<file path="config.mk">
export PLATFORM = asap7
export DESIGN_NAME = ramb_s1_s4_fifo_ctrl
export DESIGN_NICKNAME = d
export VERILOG_FILES = /design/src/rtl/ramb_s1_s4_fifo_ctrl.sv
export SDC_FILE = /design/constraint.sdc
export NUM_CORES = 1
export LEC_CHECK = 0
export BUFFER_PORTS_ARGS = -buffer_cell BUFx2_ASAP7_75t_R
export CAP_MARGIN = 5
export CORE_MARGIN = 1
export CORE_UTILIZATION = 45
export CORNER = WC
export CTS_BUF_LIST = BUFx4_ASAP7_75t_R BUFx8_ASAP7_75t_R
export CTS_CLUSTER_DIAMETER = 8
export DETAILED_ROUTE_END_ITERATION = 10
export PLACE_DENSITY_LB_ADDON = 0.3
export SLEW_MARGIN = 20
export SYNTH_ARGS = -nofsm -noshare
export SYNTH_HDL_FRONTEND = slang
export SYNTH_SLANG_ARGS = --single-unit
</file>
<file path="constraint.sdc">
# times in ps, capacitances in fF
create_clock -name clk_i -period 1410 [get_ports clk_i]
set_input_delay 282 -clock clk_i [delete_from_list [all_inputs] [get_ports clk_i]]
set_output_delay 282 -clock clk_i [all_outputs]
set_load 5 [all_outputs]
</file>
<file path="src/rtl/ramb_s1_s4_fifo_ctrl.sv">
// FIFO controller for an S1/S4 block RAM: 4-bit words pushed on port B, single bits popped on
// port A. Tracks fill level in bits and reports status and sticky error flags.
module ramb_s1_s4_fifo_ctrl #(
    parameter int unsigned AFULL_LVL  = 16000,
    parameter int unsigned AEMPTY_LVL = 16
) (
    input  logic        clk_i,
    input  logic        rst_i,
    input  logic        wr_en_i,
    input  logic [3:0]  wr_data_i,
    input  logic        rd_en_i,
    input  logic        flush_i,
    output logic        rd_data_o,
    output logic        rd_valid_o,
    output logic        full_o,
    output logic        afull_o,
    output logic        empty_o,
    output logic        aempty_o,
    output logic [14:0] level_o,
    output logic        ovf_o,
    output logic        udf_o,
    output logic [11:0] ram_addrb_o,
    output logic [3:0]  ram_dib_o,
    output logic        ram_web_o,
    output logic        ram_enb_o,
    output logic [13:0] ram_addra_o,
    output logic        ram_ena_o,
    input  logic        ram_doa_i,
    output logic        ram_wea_o,
    output logic        ram_ssra_o,
    output logic        ram_ssrb_o
);

    localparam logic [14:0] AfullLvl  = 15'(AFULL_LVL);
    localparam logic [14:0] AemptyLvl = 15'(AEMPTY_LVL);

    typedef enum logic [1:0] {StIdle, StActive, StFlushing} state_e;

    state_e      state_q, state_d;
    logic [12:0] wp_q, wp_d;
    logic [14:0] rp_q, rp_d;
    logic [14:0] level_q, level_d;
    logic        ovf_q, ovf_d;
    logic        udf_q, udf_d;
    logic        rd_valid_q, rd_valid_d;
    logic [11:0] addrb_q, addrb_d;
    logic [3:0]  dib_q, dib_d;
    logic [13:0] addra_q, addra_d;

    logic full, empty, flushing, wr_acc, rd_acc;

    assign full     = level_q > 15'd16380;
    assign empty    = level_q == 15'd0;
    assign flushing = flush_i || (state_q == StFlushing);
    // Reset gating keeps the RAM enables low while RST is held.
    assign wr_acc   = wr_en_i && !full && !flushing && !rst_i;
    assign rd_acc   = rd_en_i && !empty && !flushing && !rst_i;

    always_comb begin
        wp_d       = wp_q;
        rp_d       = rp_q;
        ovf_d      = ovf_q;
        udf_d      = udf_q;
        addrb_d    = addrb_q;
        dib_d      = dib_q;
        addra_d    = addra_q;
        state_d    = state_q;
        rd_valid_d = rd_acc;

        if (wr_acc) begin
            wp_d    = wp_q + 13'd1;
            addrb_d = wp_q[11:0];
            dib_d   = wr_data_i;
        end
        if (rd_acc) begin
            rp_d    = rp_q + 15'd1;
            addra_d = rp_q[13:0];
        end
        if (wr_en_i && full && !flushing) ovf_d = 1'b1;
        if (rd_en_i && empty && !flushing) udf_d = 1'b1;
        if (flush_i) begin
            wp_d  = '0;
            rp_d  = '0;
            ovf_d = 1'b0;
            udf_d = 1'b0;
        end

        level_d = {wp_d, 2'b00} - rp_d;

        unique case (state_q)
            StIdle:     if (wr_acc) state_d = StActive;
            StActive:   if (level_d == 15'd0 && !rd_acc) state_d = StIdle;
            StFlushing: if (!flush_i) state_d = StIdle;
            default:    state_d = StIdle;
        endcase
        if (flush_i) state_d = StFlushing;
    end

    always_ff @(posedge clk_i or posedge rst_i) begin
        if (rst_i) begin
            state_q    <= StIdle;
            wp_q       <= '0;
            rp_q       <= '0;
            level_q    <= '0;
            ovf_q      <= 1'b0;
            udf_q      <= 1'b0;
            rd_valid_q <= 1'b0;
            addrb_q    <= '0;
            dib_q      <= '0;
            addra_q    <= '0;
        end else begin
            state_q    <= state_d;
            wp_q       <= wp_d;
            rp_q       <= rp_d;
            level_q    <= level_d;
            ovf_q      <= ovf_d;
            udf_q      <= udf_d;
            rd_valid_q <= rd_valid_d;
            addrb_q    <= addrb_d;
            dib_q      <= dib_d;
            addra_q    <= addra_d;
        end
    end

    // A flush in the cycle a read returns swallows that bit.
    assign rd_valid_o  = rd_valid_q && !flush_i;
    assign rd_data_o   = rd_valid_o && ram_doa_i;
    assign full_o      = full;
    assign empty_o     = empty;
    assign afull_o     = level_q >= AfullLvl;
    assign aempty_o    = level_q <= AemptyLvl;
    assign level_o     = level_q;
    assign ovf_o       = ovf_q;
    assign udf_o       = udf_q;
    assign ram_addrb_o = addrb_d;
    assign ram_dib_o   = dib_d;
    assign ram_web_o   = wr_acc;
    assign ram_enb_o   = wr_acc;
    assign ram_addra_o = addra_d;
    assign ram_ena_o   = rd_acc;
    assign ram_wea_o   = 1'b0;
    assign ram_ssra_o  = 1'b0;
    assign ram_ssrb_o  = 1'b0;

endmodule

</file>
==> metrics.yaml, run 1 <==
core_um2: 157
port_buffers: 65
hold_viol_final: 0
ys_seq_area_frac: 0.402
clock_skew_ps: 7.99
setup_viol: 0
finalCriticalPeriod_ps: 1028
dp_slack_ps: 294
path_max_fanout: 28
via_count: 5236
cp_slowest_stage_delay_ps: 103
slew_headroom: 0.249
finalWorstSetupSlack_ps: 382
die-area_um2: 216
ios: 69
ant_nets: 0
clock_latency_ps: 95
critPathBufInv: 4
worst_hold_path_type: "flip-flop to flip-flop"
maxCapViolations: 0
nNetsFinal: 651
drive_gt1_frac: 0.346
worstPathCellList: "BUFx2, INVx1, AO211x2, OR2x2, INVx1, AND2x2, AOI21x1, BUFx2"
track_usage: 0.0881
path_delay_family: "buffers and inverters"
clk_pin_slew_ps: 37
start_util: 0.462
viasPerCell: 7.10
fin_setup_tns_ps: 0
wl_m3_um: 744
syn_area_per_cell_um2: 0.141
cts_max_level: 3
comb_power_share: 0.433
end_kind: "output pin"
report.final.slew_viol_count: 0
cts_made_buffers: 9
cts_tree: "built"
drt_first_pass_iters: 3
swShare: 0.412
drc: 0
place_inst: 721
grt_pass1_vias: 4661
cts_resized: 0
fp.dieW_um: 14.7
ctsRootBufferMaster: "BUFx4"
p_per_area_nw_per_um2: 1860
fin_cells: 737
area_growth_pct: 14.2
antenna_cells: 0
cp_slowest_cell: "OR2x2"
cts_buffer_depth: 2
avgRoutedWirePerCell_um: 2.07
finalHoldWorstSlack_ps: 78.5
synthesis.instances: 513
crit_type: "primary input to output pin"
rsz0062_at_grt: "no"
worstMarginPinSlew_ps: 240
grt_max_degree: 51
synth_comb_area_leader: "simple AND/OR/NAND/NOR gates"
p_leak_nw: 880
row_count: 46
synth-xor-area-share: 0.0641
die_h_um: 14.7
p_int_mw: 0.0900
postCtsSetupRepairBufs: 0
dp_hpwl_mm: 1.19
drt_iter0_drc: 100
total_power_mw: 0.154
synth_compound_area_frac: 0.201
async_reset_ff_frac: 1.00
synthAdderAreaFrac: 0.0101
synth_area_um2: 72.5
p_switching_mw: 0.0636
fmax_mhz: 973
synth_warnings: 1
yosys.area_share.simple: 0.253
ctsHoldBuffers: 0
cts.sinks: 77
yosysUniqueCellTypes: 36
gr-total-overflow: 0
ys_ff_latch: 77
cp.arrival_ps: 746
startpoint_type: "primary input"
ir_drop_uv: 502
period_share: 0.729
place_congestion: 0.622
worstPathRequired_ps: 1128
synthFlopType: "DFFASRHQNx1"
grt_pass1_wl_mm: 2.39
outcome: "finished clean"
finalWirelength_mm: 1.53
seqPwrFrac: 0.377
clockPowerShare: 0.191
wl_m4_um: 151
wl_m2_um: 568
-- synthesized netlist by cell type, drive strengths merged (3+ instances only) --
cell       instances  share of area
NOR2              25          0.030
OR5                6         0.0096
MAJ                4         0.0072
AND2              21          0.025
AOI211             8          0.019
AOI21             11          0.018
XNOR2             17          0.038
XOR2              12          0.027
OR4               18          0.025
AND3              18          0.022
OR3               31          0.037
AO31               3         0.0096
OR2               21          0.025
OA21              35          0.049
AND5               4         0.0088
OA31              11          0.033
OA211              6         0.0096
INV               58          0.035
AO221              3         0.0060
DFFASRHQN         77           0.40
AO21              26          0.031
AO211              4          0.013
BUF               32          0.033
NOR3               3         0.0066
AND4              12          0.017
NAND2             36          0.043
OAI21              5         0.0080
-- path summary, 6_finish.rpt --
check / startpoint / end / slack [ps] / cells after the start
worst max register to register: level_o[0] / state_q[1] / 451 / 13
worst max-delay path: rd_en_i / ram_addra_o[13] / 382 / 8
worst min register to register: addra_q[5] / addra_q[5] / 79 / 1
min in group asynchronous: rst_i / addra_q[4] / 250 / 2
worst min-delay path: addra_q[5] / addra_q[5] / 79 / 1
max in group asynchronous: rst_i / addrb_q[6] / 948 / 3
-- sequential cells by signal (all words and copies together) (netlist names) --
register / flops
addra_q: 14
addrb_q: 12
dib_q: 4
level_o: 15
ovf_o: 1
rd_valid_q: 1
rp_q: 14
state_q: 2
udf_o: 1
wp_q: 13
-- routing by layer --
layer  global-route usage  share of wire  vias up
M3                  0.172           0.49      324
M2                  0.206           0.37     2928
M1                      -              -     1925
M6                      0              0        0
M4                 0.0199          0.099       59
M5                 0.0339          0.040        0
M7                      0              0        -
-- cell families after synthesis --
family,count (synthesis)
other,2
xor gates and xnor gates,29
DFF,77
buffers and inverters,90
adders and majority gates,5
AOI/OAI and AO/OA,114
and+or+nand+nor,196
-- power by group through the flow --
stage | combinational (mW) | sequential, mW | clock, mW
after floorplan | 0.0524 | 0.0583 | 0
after global placement | 0.0668 | 0.0592 | 0
after detailed placement | 0.0671 | 0.0594 | 0
after CTS | 0.0674 | 0.0582 | 0.0298
after global routing | 0.0697 | 0.0588 | 0.0316
final | 0.0668 | 0.0582 | 0.0294
-- layout by cell type, fill, tap and decap left out, types with 4 or more instances in the layout --
master / netlist / layout
OR5x1: 6 / 6
BUFx4: 0 / 10
INVx1: 58 / 57
XOR2x2: 12 / 12
AND4x1: 12 / 12
AOI21x1: 11 / 11
OA21x2: 35 / 35
OAI21x1: 5 / 5
TIEHIx1: 1 / 77
MAJx2: 4 / 4
AND2x2: 21 / 21
OA31x2: 11 / 11
NAND2x1: 36 / 36
OR3x1: 31 / 31
OR4x1: 18 / 18
DFFASRHQNx1: 77 / 77
XNOR2x2: 17 / 17
AOI211x1: 8 / 8
BUFx2: 30 / 70
AO21x1: 26 / 26
OA211x2: 6 / 6
AO211x2: 4 / 4
OR2x2: 21 / 21
AND3x1: 18 / 18
NOR2x1: 25 / 25
-- worst reg2reg max path: stages, from the launching register on --
cell	delay [ps]
DFFASRHQNx1	124
AND4x1	71
AND5x2	67
OR2x2	104
AOI211x1	100
FAx1	76
INVx1	26
AND3x1	36
NOR2x1	22
XNOR2x2	56
OR5x1	71
OR5x1	73
OR5x1	80
AOI21x1	20
-- layout make-up --
class	instances	area, um^2
tap	92	2.68
clock inverter	6	0.467
timing repair buffer	70	5.10
inverter	58	2.57
tie	80	3.50
clock buffer	10	1.02
multi-input combinational	344	38.3
fill	782	74.1
sequential	77	29.2
-- through the flow --
stage	utilization	instance area, um^2
2_1_floorplan	-	75.9
3_3_place_gp	0.518	81.3
3_5_place_dp	0.518	81.3
4_1_cts	0.528	82.8
5_1_grt	0.528	82.8
6_report	0.528	82.8
Power figures use the tool's default switching activity.
==> inputs of run 2 (changes only) <==
Clock period 1410 ps to 905 ps, I/O delays scaled along.
==> metrics.yaml, run 2 (synthesis gave the netlist of run 1 again) <==
maxCapViolations: 0  # unchanged
ctsHoldBuffers: 0  # unchanged
clockPowerShare: 0.194  # +0.003
gr-total-overflow: 0  # unchanged
dp_slack_ps: -6.87  # -301 ps
die-area_um2: 216  # unchanged
port_buffers: 65  # unchanged
avgRoutedWirePerCell_um: 2.01  # -3.2%
rsz0062_at_grt: "no"
drc: 0  # unchanged
drive_gt1_frac: 0.389  # +0.0429
period_share: 0.942
cts.sinks: 77  # unchanged
outcome: "finished clean"
path_max_fanout: 4  # -86%
p_switching_mw: 0.0981  # +54%
setup_viol: 0  # unchanged
core_um2: 157  # unchanged
clk_pin_slew_ps: 35  # -2 ps
worstPathRequired_ps: 971  # -157 ps
crit_type: "flip-flop to flip-flop"
cts_made_buffers: 9  # unchanged
n_fill_cell: 843  # +7.8%
start_util: 0.462  # unchanged
final_cell_mix: "BUFx2 (111), DFFASRHQNx1 (77), TIEHIx1 (77)"
grt_pass1_wl_mm: 2.49  # +3.9%
ir_drop_uv: 911  # +81%
p_per_area_nw_per_um2: 2830  # +52%
dp_hpwl_mm: 1.24  # +4.1%
clock_skew_ps: 6.61  # -1.38 ps
fin_setup_tns_ps: 0  # unchanged
via_count: 5323  # +1.7%
worstMarginPinSlew_ps: 242  # +1.25 ps
cts_max_level: 3  # unchanged
final_area_um2: 86.1  # +4.0%
ctsRootBufferMaster: "BUFx4"
layout_commonest_cell: "BUFx2"
ios: 69  # unchanged
fin_cells: 779  # +5.7%
fmax_mhz: 1170
cp.arrival_ps: 918  # +172 ps
nNetsFinal: 694  # +6.6%
post-route-util: 0.549  # +0.0211
drt_iter0_drc: 100  # unchanged
postCtsSetupRepairBufs: 0  # unchanged
finalWorstSetupSlack_ps: 52.4  # -330 ps
comb_power_share: 0.438  # +0.005
worst_hold_path_type: "flip-flop to flip-flop"
drt_first_pass_iters: 4  # +1
cp_slowest_cell: "DFFASRHQNx1"
place_inst: 764  # +6.0%
startpoint_type: "flip-flop"
slew_headroom: 0.245  # -0.00390
ant_nets: 0  # unchanged
viasPerCell: 6.83  # -3.8%
p_leak_nw: 966  # +9.7%
report.final.slew_viol_count: 0  # unchanged
largest_reg_flops: 15  # unchanged
worstPathCellList: "OR4x1, NOR3x1, AO211x2, INVx2, XNOR2x2, NOR2x1, INVx1, FAx1, INVx1, AND3x1, BUFx2, OA31x2, OA211x2, NOR2x1, OR5x1, OR5x1, AOI21x1"
hold_viol_final: 0  # unchanged
die_h_um: 14.7  # unchanged
seqPwrFrac: 0.368  # -0.009
cts_buffer_depth: 2  # unchanged
cp_slowest_stage_delay_ps: 115  # +12 ps
placed_area_um2: 84.6  # +4.0%
finalCriticalPeriod_ps: 853
cts_tree: "built"
fp.dieW_um: 14.7  # unchanged
swShare: 0.402  # -0.00970
end_kind: "flip-flop"
grt_pass1_vias: 4996  # +7.2%
total_power_mw: 0.244  # +58%
clock_latency_ps: 94  # about the same
area_growth_pct: 18.8
finalWirelength_mm: 1.56  # +2.4%
place_congestion: 0.594  # -4.5%
antenna_cells: 0  # unchanged
grt_max_degree: 49  # -3.9%
track_usage: 0.0921  # +0.00398
p_int_mw: 0.145  # +61%
finalHoldWorstSlack_ps: 79.2  # +0.690 ps
row_count: 46  # unchanged
-- run 2: cell count changes in the layout (fill, tap and decap cells not counted), sizes merged --
cell  change
INV       -2
BUF      +44
-- run 2: repair_timing --
| item | CTS | global route |
|---|---|---|
| resized for setup | 1 | 1 |
| pin swaps | 0 | 0 |
| setup endpoints to repair | 3 | 3 |
-- run 2: layout make-up --
| type | count | area (um^2) | area share |
|---|---|---|---|
| multi-input cells | 344 | 38.3 | 0.445 |
| tie cells | 80 | 3.50 | 0.0406 |
| inverters | 58 | 2.60 | 0.0301 |
| flip-flops and latches | 77 | 29.2 | 0.339 |
| repair buffers | 113 | 8.33 | 0.0966 |
| well taps | 92 | 2.68 | 0.0311 |
| clock buffers | 11 | 1.27 | 0.0147 |
| clock inverters | 4 | 0.277 | 0.00322 |
-- run 2: power groups by stage --
stage	clock network (mW)	registers (mW)	logic [mW]
floorplan	0	0.0907	0.0813
global route	0.0509	0.0907	0.111
detailed placement	0	0.0916	0.107
CTS	0.0483	0.0900	0.108
finish	0.0474	0.0899	0.107
global placement	0	0.0914	0.107
-- run 2: worst paths after layout --
path | from | to | slack (ps) | cells after the start
setup / recovery | level_o[8] | state_q[1] | 52 | 17
hold / removal | addrb_q[4] | addrb_q[4] | 79 | 1
setup reg to reg | level_o[8] | state_q[1] | 52 | 17
hold reg to reg | addrb_q[4] | addrb_q[4] | 79 | 1
max in group asynchronous | rst_i | wp_q[10] | 529 | 4
min in group asynchronous | rst_i | addra_q[5] | 172 | 3
-- run 2: routing by layer --
| layer | routed length [um] | track usage | up-vias | part of all wire |
|---|---|---|---|---|
| M4 | 152 | 0.0266 | 49 | 0.097 |
| M1 | - | - | 2010 | - |
| M3 | 795 | 0.192 | 323 | 0.51 |
| M5 | 48 | 0.0281 | 0 | 0.031 |
| M6 | 0 | 0 | 0 | 0 |
| M2 | 565 | 0.202 | 2941 | 0.36 |
| M7 | 0 | 0 | - | 0 |
-- run 2: critical path: cells and delay by family (launching register included) --
family                     cells  cell delay [ps]
adders and majority gates      1               36
xor gates and xnor gates       1               47
and+or+nand+nor                7              351
buffers and inverters          4              105
DFF                            1              115
AOI/OAI and AO/OA              4              167
==> inputs of run 3 (changes only) <==
Settings changed: ABC_AREA set to 1, BUFFER_PORTS_ARGS -buffer_cell BUFx2_ASAP7_75t_R to unset, DONT_BUFFER_PORTS set to 1.
==> metrics.yaml, run 3 <==
track_usage: 0.0837  # -0.00839
synth_area_leaders: "DFFASRHQNx1 (34%), NOR2x1 (9.9%), AOI21x1 (8.0%), NAND2x1 (7.9%), OAI21x1 (7.5%)"
drt_first_pass_iters: 6  # +2
dp_hpwl_mm: 1.32  # +7.1%
drt_iter0_drc: 73  # -27%
critPathBufInv: 5  # +1
worst_hold_path_type: "primary input to asynchronous set/reset pin"
period_share: 0.954  # +0.0123
postCtsSetupRepairBufs: 0  # unchanged
fp.dieW_um: 15.9  # +8.0%
drc: 0  # unchanged
p_leak_nw: 1030  # +6.3%
avgRoutedWirePerCell_um: 1.97  # -2.0%
cp_slowest_stage_delay_ps: 121  # +6 ps
viasPerCell: 6.62  # -3.1%
worstPathRequired_ps: 965  # -6 ps
outcome: "finished clean"
worstPathCellList: "INVx3, NOR2x1, NAND2x1, INVx1, AOI21x1, BUFx6f, NAND2x1, OAI21x1, NOR2x1, FAx1, INVx1, AOI21x1, NAND2x2, NAND2x1, NAND2x2, NOR2x2, INVx2, AOI21x1, OAI21x1, NOR2x1, NAND2x1, AOI21x1"
finalHoldWorstSlack_ps: 86.0  # +6.80 ps
finalCriticalPeriod_ps: 864  # +11.2 ps
gr-total-overflow: 0  # unchanged
r2r_cells: 22  # +5
cts.sinks: 77  # unchanged
area_growth_pct: 8.47
ctsHoldBuffers: 0  # unchanged
crit_type: "flip-flop to flip-flop"
regToRegSetupSlack_ps: 41  # -11 ps
core_um2: 190  # +21%
grt_max_degree: 78  # +59%
synth_warnings: 1  # unchanged
cts_made_buffers: 9  # unchanged
ctsRootBufferMaster: "BUFx4"
fin_setup_tns_ps: 0  # unchanged
maxCapViolations: 0  # unchanged
grt_pass1_vias: 5273  # +5.5%
start_util: 0.455  # -0.00745
yosysTopAreaCellShare: 0.337  # -0.0652
startpoint_type: "flip-flop"
hold_viol_final: 0  # unchanged
worst_r2r_endpoint: "state_q[1]"
path_max_fanout: 33  # +29
slew_headroom: 0.318  # +0.0724
ys_ff_latch: 77  # unchanged
report.final.slew_viol_count: 0  # unchanged
grt_pass1_wl_mm: 2.65  # +6.7%
clk_pin_slew_ps: 37  # +2 ps
synth.top_cells.by_count: "NOR2x1 (98), INVx1 (88), NAND2x1 (78)"
cts_buffer_depth: 2  # unchanged
ant_nets: 0  # unchanged
n_fill_cell: 988  # +17%
end_kind: "flip-flop"
synthesis.instances: 667  # +30%
cp_slowest_cell: "DFFASRHQNx1"
clock_latency_ps: 94  # about the same
synth_area_um2: 86.6  # +19%
drive_gt1_frac: 0.166  # -0.223
cts_tree: "built"
clock_skew_ps: 7.28  # +0.671 ps
largest_reg_flops: 15  # unchanged
setup_viol: 0  # unchanged
yosysMostFrequentCell: "NOR2x1"
worstReg2RegStart: "level_o[11]"
fmax_mhz: 1160  # -1.3%
finalWirelength_mm: 1.67  # +6.9%
post-route-util: 0.493  # -0.0556
synth_area_leader_cell: "DFFASRHQNx1"
cts_max_level: 3  # unchanged
path_delay_family: "simple AND/OR/NAND/NOR gates"
ios: 69  # unchanged
nNetsFinal: 753  # +8.5%
antenna_cells: 0  # unchanged
die-area_um2: 252  # +17%
syn_area_per_cell_um2: 0.130  # -8.2%
ir_drop_uv: 565  # -38%
rsz0062_at_grt: "no"
worstMarginPinSlew_ps: 218  # -23.2 ps
place_congestion: 0.567  # -4.6%
port_buffers: 0  # -100%
cts_resized: 0  # -1
die_h_um: 15.9  # +8.0%
synthFlopType: "DFFASRHQNx1"
yosysUniqueCellTypes: 38  # +5.6%
p_per_area_nw_per_um2: 1790  # -37%
final_cell_mix: "NOR2x1 (98), INVx1 (87), NAND2x1 (78)"
ys_seq_area_frac: 0.337  # -0.0652
async_reset_ff_frac: 1.00  # unchanged
row_count: 51  # +11%
cp.arrival_ps: 924  # +6 ps
via_count: 5619  # +5.6%
layout_commonest_cell: "NOR2x1"
## run 3: layer usage
metal  vias to the layer above  global-route usage  wire (um)
M7                           -                   0          0
M6                           0                   0          0
M5                           0              0.0217         53
M4                          57              0.0257        135
M3                         238               0.173        856
M2                        3163               0.187        624
M1                        2161                   -          -
## run 3: cell families (layout without fill, tap and decap cells)
| kind of cell | Yosys count | count (layout) | synth area share |
|---|---|---|---|
| and+or+nand+nor | 265 | 265 | 0.314 |
| AOI/OAI and AO/OA | 157 | 157 | 0.200 |
| buffers and inverters | 132 | 134 | 0.0844 |
| DFF | 77 | 77 | 0.337 |
| xor gates and xnor gates | 31 | 31 | 0.0574 |
| adders and majority gates | 3 | 3 | 0.00539 |
| other | 2 | 80 | 0.00101 |
## run 3: area by class of cell
| type | count | area, um^2 | area share |
|---|---|---|---|
| clock buffers | 13 | 1.47 | 0.0157 |
| clock inverters | 3 | 0.233 | 0.00248 |
| multi-input cells | 456 | 50.0 | 0.532 |
| well taps | 102 | 2.97 | 0.0317 |
| repair buffers | 14 | 1.65 | 0.0175 |
| flip-flops and latches | 77 | 29.2 | 0.311 |
| inverters | 104 | 4.90 | 0.0522 |
| tie cells | 80 | 3.50 | 0.0373 |
## run 3: power breakdown
| group | total [mW] | internal (mW) | switching [mW] | leakage (nW) |
|---|---|---|---|---|
| registers | 0.0631 | 0.0589 | 0.00409 | 146 |
| clock network | 0.0515 | 0.0240 | 0.0275 | 28.3 |
| logic | 0.0538 | 0.0151 | 0.0378 | 853 |
## run 3: how the worst max path moves through the flow
| stage | start | endpoint | slack, ps | depth (start not counted) |
|---|---|---|---|---|
| finish | level_o[11] | state_q[1] | 41 | 22 |
| global route | level_o[11] | state_q[1] | 4 | 22 |
| CTS | level_o[14] | ram_dib_o[0] | 7 | 8 |
| detailed placement | flush_i | state_q[1] | 32 | 20 |
| global placement | flush_i | state_q[0] | 53 | 20 |
| floorplan | rst_i | state_q[0] | 5 | 19 |
## run 3: through the flow
stage	cell area, um^2	power (mW)	cells	worst slack (ps)
after detailed placement	91.5	0.118	831	31.6
after global routing	93.9	0.175	849	3.79
after CTS	93.2	0.169	847	7.04
after floorplan	90.0	0.114	745	4.92
after global placement	91.5	0.118	831	52.9
final	93.9	0.168	849	41.2
